**src/rtl/imem_loader.sv**
```systemverilog
// Byte-stream instruction memory loader: HDR/LO/HI.../CSUM framing, checksum-gated CPU release.
// One byte per cycle, each write lands the cycle after its HI byte; rx_valid=0 holds all state.
module imem_loader #(
    parameter int WIDTH      = 12,
    parameter int IMEM_DEPTH = 256
) (
    input  logic                          clk,
    input  logic                          reset,
    input  logic                          rx_valid,
    input  logic [7:0]                    rx_data,
    output logic                          rx_ready,
    input  logic                          reload,
    output logic                          imem_we,
    output logic [$clog2(IMEM_DEPTH)-1:0] imem_waddr,
    output logic [WIDTH-1:0]              imem_wdata,
    output logic                          cpu_reset,
    output logic                          done,
    output logic                          err,
    output logic                          fmt_err
);

    localparam int AW = $clog2(IMEM_DEPTH);

    typedef enum logic [2:0] {
        S_HDR,
        S_LO,
        S_HI,
        S_CSUM,
        S_DONE,
        S_ERR
    } state_t;

    state_t        state, state_nxt;
    logic [8:0]    word_cnt;
    logic [7:0]    csum;
    logic [7:0]    lo_byte;
    logic [AW-1:0] word_addr;
    logic          hs;

    assign rx_ready  = (state == S_HDR) || (state == S_LO) ||
                       (state == S_HI)  || (state == S_CSUM);
    assign hs        = rx_valid && rx_ready;
    assign cpu_reset = (state != S_DONE);
    assign done      = (state == S_DONE);
    assign err       = (state == S_ERR);

    always_ff @(posedge clk) begin
        if (reset) begin
            state <= S_HDR;
        end else begin
            state <= state_nxt;
        end
    end

    always_comb begin
        state_nxt = state;
        case (state)
            S_HDR:   if (hs) state_nxt = S_LO;
            S_LO:    if (hs) state_nxt = S_HI;
            S_HI:    if (hs) state_nxt = (word_cnt == 9'd1) ? S_CSUM : S_LO;
            S_CSUM:  if (hs) state_nxt = (rx_data == csum) ? S_DONE : S_ERR;
            default: state_nxt = state;
        endcase
        // A reload drops any byte handshaken in the same cycle.
        if (reload) begin
            state_nxt = S_HDR;
        end
    end

    always_ff @(posedge clk) begin
        if (reset) begin
            word_cnt   <= '0;
            csum       <= '0;
            lo_byte    <= '0;
            word_addr  <= '0;
            imem_we    <= 1'b0;
            imem_waddr <= '0;
            imem_wdata <= '0;
            fmt_err    <= 1'b0;
        end else begin
            imem_we <= 1'b0;
            if (reload) begin
                word_addr <= '0;
                csum      <= '0;
                fmt_err   <= 1'b0;
            end else if (hs) begin
                case (state)
                    S_HDR: begin
                        word_cnt  <= (rx_data == 8'd0) ? 9'd256 : {1'b0, rx_data};
                        csum      <= rx_data;
                        word_addr <= '0;
                    end
                    S_LO: begin
                        lo_byte <= rx_data;
                        csum    <= csum ^ rx_data;
                    end
                    S_HI: begin
                        csum       <= csum ^ rx_data;
                        word_cnt   <= word_cnt - 9'd1;
                        imem_we    <= 1'b1;
                        imem_waddr <= word_addr;
                        imem_wdata <= WIDTH'({rx_data[3:0], lo_byte});
                        word_addr  <= word_addr + 1'b1;
                        if (rx_data[7:4] != 4'd0) begin
                            fmt_err <= 1'b1;
                        end
                    end
                    default: ;
                endcase
            end
        end
    end

endmodule

```
**config.mk**
```make
export PLATFORM = ihp-sg13g2
export DESIGN_NAME = imem_loader
export DESIGN_NICKNAME = d
export VERILOG_FILES = /design/src/rtl/imem_loader.sv
export SDC_FILE = /design/constraint.sdc
export NUM_CORES = 1
export LEC_CHECK = 0
export BUFFER_PORTS_ARGS = -buffer_cell sg13g2_buf_4
export CAP_MARGIN = 10
export CORE_AREA = 20 20 93 150
export CTS_BUF_LIST = sg13g2_buf_2
export CTS_CLUSTER_DIAMETER = 30
export DETAILED_ROUTE_END_ITERATION = 12
export DIE_AREA = 0 0 113 170
export PLACE_DENSITY = 0.85
export SYNTH_ARGS = -nofsm -noshare
export SYNTH_HDL_FRONTEND = slang
export SYNTH_SLANG_ARGS = --single-unit
export TNS_END_PERCENT = 100
```
**constraint.sdc**
```tcl
create_clock -name clk -period 3.2 [get_ports clk]
set_clock_uncertainty 0.1 [all_clocks]
set_input_delay 0.64 -clock clk [delete_from_list [all_inputs] [get_ports clk]]
set_output_delay 0.64 -clock clk [all_outputs]
set_load 0.05 [all_outputs]
```
==> results of run 1 <==
[final cells by class]
cell class	instances	share of cell area, %
clock inverter	6	0.492
inverter	7	0.574
tie	58	6.35
multi-input combinational	258	36.8
sequential	58	42.8
clock buffer	17	2.32
timing repair buffer	60	10.6
[per-stage QoR]
step | total power (uW) | setup WS [ps]
2_1_floorplan | 1090 | 1280
3_3_place_gp | 1110 | 1460
3_5_place_dp | 1110 | 1410
4_1_cts | 1380 | 1440
5_1_grt | 1420 | 1350
6_report | 1370 | 1470
[placed cells by master, fill, tap and decap left out, types with 17 or more instances in the layout]
cell type / instances
sg13g2_buf_2: 17
sg13g2_dfrbpq_1: 58
sg13g2_buf_4: 37
sg13g2_o21ai_1: 27
sg13g2_a21oi_1: 47
sg13g2_tiehi: 58
sg13g2_nand3_1: 19
sg13g2_nor2_1: 20
sg13g2_buf_1: 23
sg13g2_nand2_1: 58
[worst max-delay path, stage by stage, from the launching register on]
cell and delay [ps]:
sg13g2_dfrbpq_1 250, sg13g2_inv_1 120, sg13g2_nand3_1 120, sg13g2_inv_1 60, sg13g2_buf_4 130
[logic make-up (layout without fill, tap and decap cells)]
| logic type | count (synthesis) | in the layout | synth area share, % |
|---|---|---|---|
| simple gates | 150 | 150 | 23.1 |
| compound gates | 88 | 88 | 15.1 |
| flops | 58 | 58 | 50.6 |
| buf+inv | 33 | 90 | 5.72 |
| xor+xnor | 17 | 17 | 4.40 |
| mux | 3 | 3 | 0.970 |
| other cells | 1 | 58 | 0.129 |
[power by group through the flow]
stage	logic, uW	registers, uW	clock network [uW]
finish	99.9	999	275
global route	111	998	312
CTS	97.4	998	282
detailed placement	97.0	1010	0
global placement	95.1	1010	0
floorplan	72.9	1010	0
[flip-flops by register name (all words and copies together), names as in the netlist]
| register | count |
|---|---|
| lo_byte | 8 |
| word_addr | 8 |
| state | 3 |
| word_cnt | 9 |
| imem_wdata | 12 |
| fmt_err | 1 |
| imem_we | 1 |
| csum | 8 |
| imem_waddr | 8 |
[routing by layer]
metal / track usage [%] / part of all wire, % / vias to the layer above
Metal5: 0 / 0 / -
Metal4: 0 / 5.5 / 0
Metal3: 10.1 / 37 / 100
Metal2: 23.6 / 57 / 1228
Metal1: - / - / 1413
[path summary, 6_finish.rpt]
path | end | slack (ps)
setup / recovery | done | 1470
setup reg to reg | word_cnt[3] | 1760
hold reg to reg | imem_wdata[0] | 210
hold / removal | imem_wdata[0] | 210
==> flow_results.xml, run 1 <==
<?xml version="1.0" encoding="UTF-8"?>
<metrics>
  <group name="power">
    <metric name="switching_share" unit="%">17.3</metric>
    <metric name="seqPwrFrac" unit="%">72.7</metric>
    <metric name="peak_supply_drop" unit="uV">1400</metric>
    <metric name="share_clk_of_total_power" unit="%">20.0</metric>
    <metric name="internal-power" unit="uW">1130</metric>
    <metric name="p_comb_share" unit="%">7.3</metric>
    <metric name="reported_leakage_power" unit="uW">0.175</metric>
    <metric name="cellPowerDensity" unit="nW/um2">207</metric>
    <metric name="power.switching" unit="uW">238</metric>
  </group>
  <group name="synth">
    <metric name="ys_seq_area_share" unit="%">50.6</metric>
    <metric name="ys_seq_elements" unit="">58</metric>
    <metric name="synth_top_cells_by_area" unit="">sg13g2_dfrbpq_1 (51%), sg13g2_a21oi_1 (7.6%), sg13g2_nand2_1 (7.5%), sg13g2_o21ai_1 (4.4%), sg13g2_nand3_1 (3.1%)</metric>
    <metric name="syn-mean-instance-area" unit="um2">16.0</metric>
    <metric name="yosysWarnings" unit="">1</metric>
    <metric name="synthesis.instances" unit="">350</metric>
    <metric name="ys_top_cells_by_count" unit="">sg13g2_dfrbpq_1 (58), sg13g2_nand2_1 (58), sg13g2_a21oi_1 (47)</metric>
    <metric name="synth_top_cell_by_area" unit="">sg13g2_dfrbpq_1</metric>
    <metric name="synth.distinct_cells" unit="">30</metric>
    <metric name="synth_area" unit="um2">5610</metric>
    <metric name="synth_top_cell_area_share" unit="%">50.6</metric>
    <metric name="ys_dominant_reg_cell" unit="">sg13g2_dfrbpq_1</metric>
  </group>
  <group name="sta">
    <metric name="hold_ws" unit="ps">206</metric>
    <metric name="slew_violations" unit="">0</metric>
    <metric name="rsz_0062_raised_after_global_routing" unit="">no</metric>
    <metric name="max_slew.worst_pin.slew" unit="ps">398</metric>
    <metric name="setup-tns-final" unit="ps">0</metric>
    <metric name="achievable-frequency" unit="GHz">0.578</metric>
    <metric name="fanout_violations" unit="">1</metric>
    <metric name="hold_viol" unit="">0</metric>
    <metric name="post-route-period-util" unit="%">54.1</metric>
    <metric name="setup_viol_count_final" unit="">0</metric>
    <metric name="period_minus_slack" unit="ps">1730</metric>
    <metric name="maxSlewHeadroom" unit="%">84.1</metric>
  </group>
  <group name="run_status">
    <metric name="status" unit="">complete, but fails checks</metric>
    <metric name="violations" unit="">max-fanout violations</metric>
  </group>
  <group name="grt">
    <metric name="globalRouteOverflowTotal" unit="">0</metric>
    <metric name="grt_pass1_wl" unit="um">16700</metric>
    <metric name="antenna_violations_before_repair" unit="">0</metric>
    <metric name="vias_in_the_first_global_route" unit="">2638</metric>
    <metric name="grt_start_max_net_pins" unit="">17</metric>
    <metric name="globalRouteTotalUtil" unit="%">8.00</metric>
  </group>
  <group name="drt">
    <metric name="drt-wirelength-per-cell" unit="um">22.0</metric>
    <metric name="final_antenna_net_count" unit="">0</metric>
    <metric name="vias_per_inst" unit="">5.91</metric>
    <metric name="routed_wirelength" unit="um">10200</metric>
    <metric name="via_count" unit="">2741</metric>
    <metric name="drt_iter0_drc" unit="">266</metric>
    <metric name="number_of_iterations_in_the_first_detailed_routing_pass" unit="">4</metric>
    <metric name="detail_route.drc_violations" unit="">0</metric>
    <metric name="metal2Wirelength" unit="um">5820</metric>
    <metric name="wl_metal3" unit="um">3820</metric>
    <metric name="wl_metal4" unit="um">558</metric>
  </group>
  <group name="worst_hold_path">
    <metric name="holdPathStages" unit="">2</metric>
    <metric name="hp-class" unit="">reg2reg</metric>
    <metric name="min-delay-start" unit="">imem_wdata[0]</metric>
  </group>
  <group name="floorplanning">
    <metric name="fp.dieH" unit="um">170</metric>
    <metric name="die_span_x" unit="um">113</metric>
    <metric name="core_region_area" unit="um2">9040</metric>
    <metric name="initial_core_util" unit="%">62.1</metric>
    <metric name="rows" unit="">33</metric>
    <metric name="die_area" unit="um2">19200</metric>
    <metric name="floorplan.tapcells" unit="">0</metric>
    <metric name="floorplan.io_pins" unit="">38</metric>
  </group>
  <group name="layout">
    <metric name="final_core_utilization" unit="%">73.4</metric>
    <metric name="final_cells" unit="">464</metric>
    <metric name="num_antenna_cells" unit="">0</metric>
    <metric name="ff_latch_area" unit="um2">2840</metric>
    <metric name="share_of_post_route_cells_with_drive_strength_above_1" unit="%">13.1</metric>
    <metric name="areaGrowthSynthToFinish" unit="%">18.2</metric>
    <metric name="layout.cell_area.non_filler" unit="um2">6630</metric>
    <metric name="nFillCells" unit="">445</metric>
    <metric name="multi_input_gate_area_in_the_final_layout" unit="um2">2440</metric>
    <metric name="final_nets" unit="">472</metric>
  </group>
  <group name="clock_tree">
    <metric name="cts_tree" unit="">built</metric>
    <metric name="cts-buffers-inserted" unit="">17</metric>
    <metric name="setup_repair_bufs_after_cts" unit="">0</metric>
    <metric name="htreeDepth" unit="">4</metric>
    <metric name="clkTransAtPathRegs" unit="ps">60</metric>
    <metric name="clock_sink_count" unit="">58</metric>
    <metric name="ctsHoldBuffers" unit="">0</metric>
    <metric name="clk-insertion-delay-late" unit="ps">310</metric>
    <metric name="clockBufferDepth" unit="">2</metric>
    <metric name="post_cts_resized" unit="">0</metric>
    <metric name="cts-root-buf" unit="">sg13g2_buf_2</metric>
  </group>
  <group name="worst_setup_path">
    <metric name="critPathLaunchType" unit="">flop</metric>
    <metric name="cp_data_required_time" unit="ps">2460</metric>
    <metric name="worstSetupPathType" unit="">reg2out</metric>
    <metric name="path_max_fanout" unit="">7</metric>
    <metric name="setup.worst_path.start" unit="">state[1]</metric>
    <metric name="cp-end-kind" unit="">primary output</metric>
    <metric name="r2r_start" unit="">state[1]</metric>
    <metric name="worstPathArrival" unit="ps">990</metric>
    <metric name="r2r_cells" unit="">7</metric>
  </group>
  <group name="placement">
    <metric name="place.detailed.hpwl" unit="um">7840</metric>
    <metric name="numPlacedInstances" unit="">441</metric>
    <metric name="detailed_place.area" unit="um2">6450</metric>
    <metric name="buffer_ports.inserted" unit="">37</metric>
    <metric name="place.gp.congestion" unit="">0.486</metric>
  </group>
  <group name="job">
    <metric name="drv_cap" unit="">0</metric>
  </group>
</metrics>
Power figures use the tool's default switching activity.
==> run 2, diff against run 1 <==
Settings changed: CORE_AREA 20 20 93 150 to 20 20 95 152, DIE_AREA 0 0 113 170 to 0 0 115 172, PLACE_DENSITY 0.85 to 0.82.
Clock period 3.2 ns to 1.6 ns, I/O delays scaled along.
==> flow_results.xml, run 2 (synthesis gave the netlist of run 1 again) <==
<?xml version="1.0" encoding="UTF-8"?>
<metrics>
  <group name="clock_tree">
    <metric name="clock_sink_count" unit="">58</metric>
    <metric name="clkTransAtPathRegs" unit="ps">60</metric>
    <metric name="cts_tree" unit="">built</metric>
    <metric name="post_cts_resized" unit="">0</metric>
    <metric name="ctsHoldBuffers" unit="">0</metric>
    <metric name="cts-root-buf" unit="">sg13g2_buf_2</metric>
    <metric name="clockBufferDepth" unit="">2</metric>
    <metric name="cts-buffers-inserted" unit="">17</metric>
    <metric name="clk-insertion-delay-late" unit="ps">310</metric>
    <metric name="setup_repair_bufs_after_cts" unit="">0</metric>
    <metric name="htreeDepth" unit="">4</metric>
  </group>
  <group name="drt">
    <metric name="wl_metal4" unit="um">555</metric>
    <metric name="vias_per_inst" unit="">5.96</metric>
    <metric name="drt_iter0_drc" unit="">195</metric>
    <metric name="drt-wirelength-per-cell" unit="um">21.7</metric>
    <metric name="final_antenna_net_count" unit="">0</metric>
    <metric name="wl_metal3" unit="um">3950</metric>
    <metric name="number_of_iterations_in_the_first_detailed_routing_pass" unit="">4</metric>
    <metric name="via_count" unit="">2800</metric>
    <metric name="routed_wirelength" unit="um">10200</metric>
    <metric name="detail_route.drc_violations" unit="">0</metric>
    <metric name="metal2Wirelength" unit="um">5700</metric>
  </group>
  <group name="placement">
    <metric name="buffer_ports.inserted" unit="">37</metric>
    <metric name="pre_cts_slack" unit="ps">188</metric>
    <metric name="place.gp.congestion" unit="">0.489</metric>
    <metric name="place.detailed.hpwl" unit="um">7910</metric>
  </group>
  <group name="layout">
    <metric name="multi_input_gate_area_in_the_final_layout" unit="um2">2440</metric>
    <metric name="final_cell_mix" unit="">sg13g2_nand2_1 (58), sg13g2_dfrbpq_1 (58), sg13g2_tiehi (58)</metric>
    <metric name="largest_reg_flops" unit="">12</metric>
    <metric name="areaGrowthSynthToFinish" unit="%">19.1</metric>
    <metric name="reg_top3" unit="">imem_wdata (12), word_cnt (9)</metric>
    <metric name="share_of_post_route_cells_with_drive_strength_above_1" unit="%">13.2</metric>
    <metric name="ff_latch_area" unit="um2">2840</metric>
    <metric name="final_nets" unit="">478</metric>
    <metric name="largest_register_by_flop_count" unit="">imem_wdata</metric>
    <metric name="num_antenna_cells" unit="">0</metric>
    <metric name="nFillCells" unit="">504</metric>
  </group>
  <group name="grt">
    <metric name="globalRouteTotalUtil" unit="%">7.63</metric>
    <metric name="grt_start_max_net_pins" unit="">17</metric>
    <metric name="globalRouteOverflowTotal" unit="">0</metric>
    <metric name="grt_pass1_wl" unit="um">16400</metric>
    <metric name="vias_in_the_first_global_route" unit="">2611</metric>
    <metric name="antenna_violations_before_repair" unit="">0</metric>
  </group>
  <group name="worst_hold_path">
    <metric name="hp-class" unit="">in2reg</metric>
    <metric name="timing.hold.worst_endpoint" unit="">imem_waddr[4]</metric>
    <metric name="min-delay-start" unit="">reset</metric>
    <metric name="holdPathStages" unit="">2</metric>
  </group>
  <group name="sta">
    <metric name="post-route-period-util" unit="%">91.3</metric>
    <metric name="max_slew.worst_pin.slew" unit="ps">303</metric>
    <metric name="rsz_0062_raised_after_global_routing" unit="">no</metric>
    <metric name="fanout_violations" unit="">1</metric>
    <metric name="slew_violations" unit="">0</metric>
    <metric name="period_minus_slack" unit="ps">1460</metric>
    <metric name="final.setup.worst_slack" unit="ps">140</metric>
    <metric name="setup-tns-final" unit="ps">0</metric>
    <metric name="setup_viol_count_final" unit="">0</metric>
    <metric name="maxSlewHeadroom" unit="%">87.9</metric>
    <metric name="achievable-frequency" unit="GHz">0.685</metric>
    <metric name="hold_viol" unit="">0</metric>
  </group>
  <group name="worst_setup_path">
    <metric name="r2r_start" unit="">state[0]</metric>
    <metric name="cp_data_required_time" unit="ps">1180</metric>
    <metric name="r2r_cells" unit="">6</metric>
    <metric name="worstPathCellList" unit="">inv_1 -&gt; nor3_1 -&gt; buf_4</metric>
    <metric name="worstSetupPathType" unit="">reg2out</metric>
    <metric name="worstPathArrival" unit="ps">1040</metric>
    <metric name="crit-reg2reg-capture" unit="">imem_wdata[10]</metric>
    <metric name="cp-end-kind" unit="">primary output</metric>
    <metric name="critPathLaunchType" unit="">flop</metric>
    <metric name="maximum_single_stage_delay_on_the_critical_path" unit="ps">290</metric>
    <metric name="ff2ff_setup_slack" unit="ps">230</metric>
    <metric name="path_max_fanout" unit="">8</metric>
    <metric name="critical_path.slowest_cell" unit="">sg13g2_dfrbpq_1</metric>
  </group>
  <group name="run_status">
    <metric name="violations" unit="">max-fanout violations</metric>
    <metric name="status" unit="">complete, but fails checks</metric>
  </group>
  <group name="floorplanning">
    <metric name="floorplan.tapcells" unit="">0</metric>
    <metric name="core_region_area" unit="um2">9560</metric>
    <metric name="initial_core_util" unit="%">58.7</metric>
    <metric name="rows" unit="">34</metric>
    <metric name="die_span_x" unit="um">115</metric>
    <metric name="die_area" unit="um2">19800</metric>
    <metric name="floorplan.io_pins" unit="">38</metric>
    <metric name="fp.dieH" unit="um">172</metric>
  </group>
  <group name="power">
    <metric name="p_comb_share" unit="%">7.4</metric>
    <metric name="power.switching" unit="uW">469</metric>
    <metric name="peak_supply_drop" unit="uV">6300</metric>
    <metric name="switching_share" unit="%">17.1</metric>
    <metric name="internal-power" unit="uW">2270</metric>
    <metric name="reported_leakage_power" unit="uW">0.203</metric>
    <metric name="seqPwrFrac" unit="%">72.9</metric>
    <metric name="cellPowerDensity" unit="nW/um2">410</metric>
    <metric name="share_clk_of_total_power" unit="%">19.7</metric>
  </group>
  <group name="job">
    <metric name="drv_cap" unit="">0</metric>
  </group>
</metrics>
[run 2: cell types whose count changed in the layout (fill, tap and decap cells not counted)]
cell	change
sg13g2_buf_1	+5
sg13g2_buf_4	+1
[run 2: stage by stage]
step / instances / hold slack [ps] / instance area [um2] / utilization [%] / power (uW)
final: 470 / 78.4 / 6680 / 69.9 / 2740
after global routing: 470 / 37.5 / 6680 / 69.9 / 2840
after CTS: 470 / 63.5 / 6680 / 69.9 / 2750
after detailed placement: 447 / 183 / 6500 / 68.0 / 2220
after global placement: 447 / 180 / 6500 / 68.0 / 2220
after floorplan: 407 / 174 / 6030 / - / 2170
[run 2: per-layer routing]
metal   GRT usage [%]  up-vias  share of wire [%]
Metal1              -     1422                  -
Metal4              0        0                5.4
Metal5              0        -                  0
Metal3           10.2      114                 39
Metal2           21.6     1264                 56
[run 2: worst max-delay path by stage]
stage          startpoint  depth (start not counted)        endpoint
2_1_floorplan    state[0]                          5            done
3_3_place_gp     rx_valid                          6  imem_wdata[11]
3_5_place_dp     rx_valid                          7   imem_wdata[5]
4_1_cts          state[0]                          3             err
5_1_grt          state[0]                          3             err
6_report         state[0]                          3             err
[run 2: final cells by class]
| type | instances | area share [%] |
|---|---|---|
| sequential | 58 | 42.5 |
| multi-input combinational | 258 | 36.5 |
| timing repair buffer | 66 | 11.3 |
| tie | 58 | 6.30 |
| clock buffer | 17 | 2.31 |
| inverter | 7 | 0.570 |
| clock inverter | 6 | 0.489 |
[run 2: power by group through the flow]
stage / sequential, uW / clock, uW / combinational [uW]
5_1_grt: 2000 / 613 / 226
3_3_place_gp: 2030 / 0 / 194
4_1_cts: 2000 / 556 / 198
3_5_place_dp: 2030 / 0 / 197
6_report: 2000 / 541 / 203
2_1_floorplan: 2020 / 0 / 146
[run 2: worst max-delay path: cells and delay by family, from the launching register on]
kind	cells	cell delay, ps
buffers and inverters	2	310
AND/OR/NAND/NOR	1	120
flip-flops	1	290
==> run 3, diff against run 2 <==
Settings changed: ABC_AREA from default to 1, CORE_AREA 20 20 95 152 to 20 20 93 149, DIE_AREA 0 0 115 172 to 0 0 113 169.
==> flow_results.xml, run 3 <==
<?xml version="1.0" encoding="UTF-8"?>
<metrics>
  <group name="worst_setup_path">
    <metric name="critPathLaunchType" unit="">flop</metric>
    <metric name="worstPathCellList" unit="">inv_1 -&gt; nor3_1 -&gt; buf_4</metric>
    <metric name="critical_path.slowest_cell" unit="">sg13g2_dfrbpq_1</metric>
    <metric name="cp-end-kind" unit="">primary output</metric>
    <metric name="worstSetupPathType" unit="">reg2out</metric>
    <metric name="path_max_fanout" unit="">5</metric>
    <metric name="r2r_cells" unit="">7</metric>
    <metric name="cp_data_required_time" unit="ps">1180</metric>
    <metric name="maximum_single_stage_delay_on_the_critical_path" unit="ps">250</metric>
    <metric name="worstPathArrival" unit="ps">950</metric>
  </group>
  <group name="clock_tree">
    <metric name="clock_sink_count" unit="">58</metric>
    <metric name="clk-insertion-delay-late" unit="ps">310</metric>
    <metric name="clkTransAtPathRegs" unit="ps">60</metric>
    <metric name="ctsHoldBuffers" unit="">0</metric>
    <metric name="cts-root-buf" unit="">sg13g2_buf_2</metric>
    <metric name="cts-buffers-inserted" unit="">17</metric>
    <metric name="setup_repair_bufs_after_cts" unit="">0</metric>
    <metric name="post_cts_resized" unit="">0</metric>
    <metric name="htreeDepth" unit="">4</metric>
    <metric name="cts_tree" unit="">built</metric>
    <metric name="clockBufferDepth" unit="">2</metric>
  </group>
  <group name="synth">
    <metric name="post-synth-top-count-cell" unit="">sg13g2_inv_1</metric>
    <metric name="yosysWarnings" unit="">1</metric>
    <metric name="synth_top_cells_by_area" unit="">sg13g2_dfrbpq_1 (54%), sg13g2_a21oi_1 (7.1%), sg13g2_inv_1 (6.7%), sg13g2_o21ai_1 (6.7%), sg13g2_nor2_1 (4.0%)</metric>
    <metric name="synth.mux.area_fraction" unit="%">0</metric>
    <metric name="ys_seq_area_share" unit="%">54.0</metric>
    <metric name="syn-mean-instance-area" unit="um2">15.0</metric>
    <metric name="synth.distinct_cells" unit="">27</metric>
    <metric name="synth_simple_gate_area_share" unit="%">18.2</metric>
    <metric name="ys_dominant_reg_cell" unit="">sg13g2_dfrbpq_1</metric>
    <metric name="synthesis.instances" unit="">351</metric>
    <metric name="synth_compound_area_share" unit="%">17.0</metric>
    <metric name="synth_area" unit="um2">5260</metric>
    <metric name="synth_top_cell_by_area" unit="">sg13g2_dfrbpq_1</metric>
    <metric name="synth_top_cell_area_share" unit="%">54.0</metric>
    <metric name="ys_top_cells_by_count" unit="">sg13g2_inv_1 (65), sg13g2_dfrbpq_1 (58), sg13g2_a21oi_1 (41)</metric>
    <metric name="synth-xor-area-share" unit="%">1.10</metric>
    <metric name="ys_seq_elements" unit="">58</metric>
    <metric name="synth_comb_area_leader" unit="">simple AND/OR/NAND/NOR gates</metric>
  </group>
  <group name="layout">
    <metric name="nFillCells" unit="">485</metric>
    <metric name="final_cell_mix" unit="">sg13g2_inv_1 (71), sg13g2_dfrbpq_1 (58), sg13g2_tiehi (58)</metric>
    <metric name="share_of_post_route_cells_with_drive_strength_above_1" unit="%">14.8</metric>
    <metric name="final_nets" unit="">487</metric>
    <metric name="largest_reg_flops" unit="">12</metric>
    <metric name="areaGrowthSynthToFinish" unit="%">23.1</metric>
    <metric name="layout.cell_area.non_filler" unit="um2">6480</metric>
    <metric name="reg_top3" unit="">imem_wdata (12), word_cnt (9)</metric>
    <metric name="most_common_cell_after_layout_fill_and_taps_aside" unit="">sg13g2_inv_1</metric>
    <metric name="final_core_utilization" unit="%">71.6</metric>
    <metric name="largest_register_by_flop_count" unit="">imem_wdata</metric>
    <metric name="num_antenna_cells" unit="">0</metric>
  </group>
  <group name="floorplanning">
    <metric name="die_area" unit="um2">19100</metric>
    <metric name="die_span_x" unit="um">113</metric>
    <metric name="fp.dieH" unit="um">169</metric>
    <metric name="core_region_area" unit="um2">9040</metric>
    <metric name="floorplan.tapcells" unit="">0</metric>
    <metric name="initial_core_util" unit="%">58.2</metric>
    <metric name="floorplan.io_pins" unit="">38</metric>
    <metric name="rows" unit="">33</metric>
  </group>
  <group name="sta">
    <metric name="achievable-frequency" unit="GHz">0.729</metric>
    <metric name="period_minus_slack" unit="ps">1370</metric>
    <metric name="hold_viol" unit="">0</metric>
    <metric name="fanout_violations" unit="">1</metric>
    <metric name="post-route-period-util" unit="%">85.8</metric>
    <metric name="slew_violations" unit="">0</metric>
    <metric name="rsz_0062_raised_after_global_routing" unit="">no</metric>
    <metric name="max_slew.worst_pin.slew" unit="ps">238</metric>
    <metric name="setup-tns-final" unit="ps">0</metric>
    <metric name="maxSlewHeadroom" unit="%">90.5</metric>
    <metric name="hold_ws" unit="ps">55.3</metric>
    <metric name="setup_viol_count_final" unit="">0</metric>
  </group>
  <group name="grt">
    <metric name="grt_pass1_wl" unit="um">15600</metric>
    <metric name="grt_start_max_net_pins" unit="">17</metric>
    <metric name="antenna_violations_before_repair" unit="">0</metric>
    <metric name="globalRouteOverflowTotal" unit="">0</metric>
    <metric name="globalRouteTotalUtil" unit="%">7.59</metric>
    <metric name="vias_in_the_first_global_route" unit="">2477</metric>
  </group>
  <group name="drt">
    <metric name="vias_per_inst" unit="">5.50</metric>
    <metric name="routed_wirelength" unit="um">9600</metric>
    <metric name="detail_route.drc_violations" unit="">0</metric>
    <metric name="number_of_iterations_in_the_first_detailed_routing_pass" unit="">5</metric>
    <metric name="final_antenna_net_count" unit="">0</metric>
    <metric name="drt_iter0_drc" unit="">232</metric>
    <metric name="via_count" unit="">2634</metric>
    <metric name="drt-wirelength-per-cell" unit="um">20.0</metric>
  </group>
  <group name="job">
    <metric name="drv_cap" unit="">0</metric>
  </group>
  <group name="power">
    <metric name="cellPowerDensity" unit="nW/um2">426</metric>
    <metric name="internal-power" unit="uW">2280</metric>
    <metric name="share_clk_of_total_power" unit="%">19.7</metric>
    <metric name="seqPwrFrac" unit="%">72.9</metric>
    <metric name="switching_share" unit="%">17.4</metric>
    <metric name="p_comb_share" unit="%">7.4</metric>
    <metric name="power" unit="uW">2760</metric>
    <metric name="reported_leakage_power" unit="uW">0.182</metric>
    <metric name="peak_supply_drop" unit="uV">4880</metric>
    <metric name="power.switching" unit="uW">481</metric>
  </group>
  <group name="placement">
    <metric name="place.gp.congestion" unit="">0.491</metric>
    <metric name="place.detailed.hpwl" unit="um">7830</metric>
    <metric name="buffer_ports.inserted" unit="">37</metric>
    <metric name="detailed_place.area" unit="um2">6290</metric>
  </group>
  <group name="worst_hold_path">
    <metric name="holdPathStages" unit="">2</metric>
    <metric name="hp-class" unit="">in2reg</metric>
  </group>
  <group name="run_status">
    <metric name="status" unit="">complete, but fails checks</metric>
    <metric name="violations" unit="">max-fanout violations</metric>
  </group>
</metrics>
## run 3: changes by cell type after synthesis, moves of 11 or more
cell | before | now
sg13g2_nand2b_1 | 15 | 3
sg13g2_nand2_1 | 58 | 27
sg13g2_buf_1 | 18 | 7
sg13g2_inv_1 | 7 | 65
sg13g2_nand3_1 | 19 | 7
sg13g2_o21ai_1 | 27 | 39
## run 3: routing by layer
layer	routed length (um)	global-route usage, %	vias up
Metal1	-	-	1393
Metal2	5850	22.7	1140
Metal3	3200	9.08	98
Metal4	539	0.225	3
Metal5	13	0	-
## run 3: cells by family (layout without fill, tap and decap cells)
group,Yosys count,after routing
compound gates,95,95
xor+xnor,4,4
buf+inv,83,154
flops,58,58
other cells,1,58
simple gates,110,110
## run 3: through the flow
| step | setup WS [ps] | cells |
|---|---|---|
| 4_1_cts | 206 | 479 |
| 2_1_floorplan | 141 | 408 |
| 3_5_place_dp | 93.1 | 456 |
| 5_1_grt | 103 | 479 |
| 3_3_place_gp | 190 | 456 |
| 6_report | 227 | 479 |
## run 3: path summary, 6_finish.rpt
check / slack (ps) / from / endpoint
hold / removal: 60 / reset / word_cnt[4]
setup reg to reg: 280 / state[0] / imem_wdata[3]
hold reg to reg: 190 / lo_byte[5] / lo_byte[5]
setup / recovery: 230 / state[0] / err
## run 3: layout make-up
cell class / count / area, um2 / area share (%)
tie: 58 / 421 / 6.50
multi-input combinational: 209 / 1920 / 29.6
timing repair buffer: 61 / 719 / 11.1
clock inverter: 6 / 32.7 / 0.504
sequential: 58 / 2840 / 43.9
inverter: 70 / 390 / 6.02
clock buffer: 17 / 154 / 2.38
## run 3: critical path: cells and delay by family (launching register included)
family / cells / cell delay [ps]
buffers and inverters: 2 / 270
flip-flops: 1 / 250
AND/OR/NAND/NOR: 1 / 110
## run 3: power by group through the flow
stage	Combinational (uW)	Clock, uW	Sequential (uW)
2_1_floorplan	121	0	2050
3_3_place_gp	195	0	2040
3_5_place_dp	199	0	2040
4_1_cts	200	563	2010
5_1_grt	228	619	2010
6_report	203	545	2010
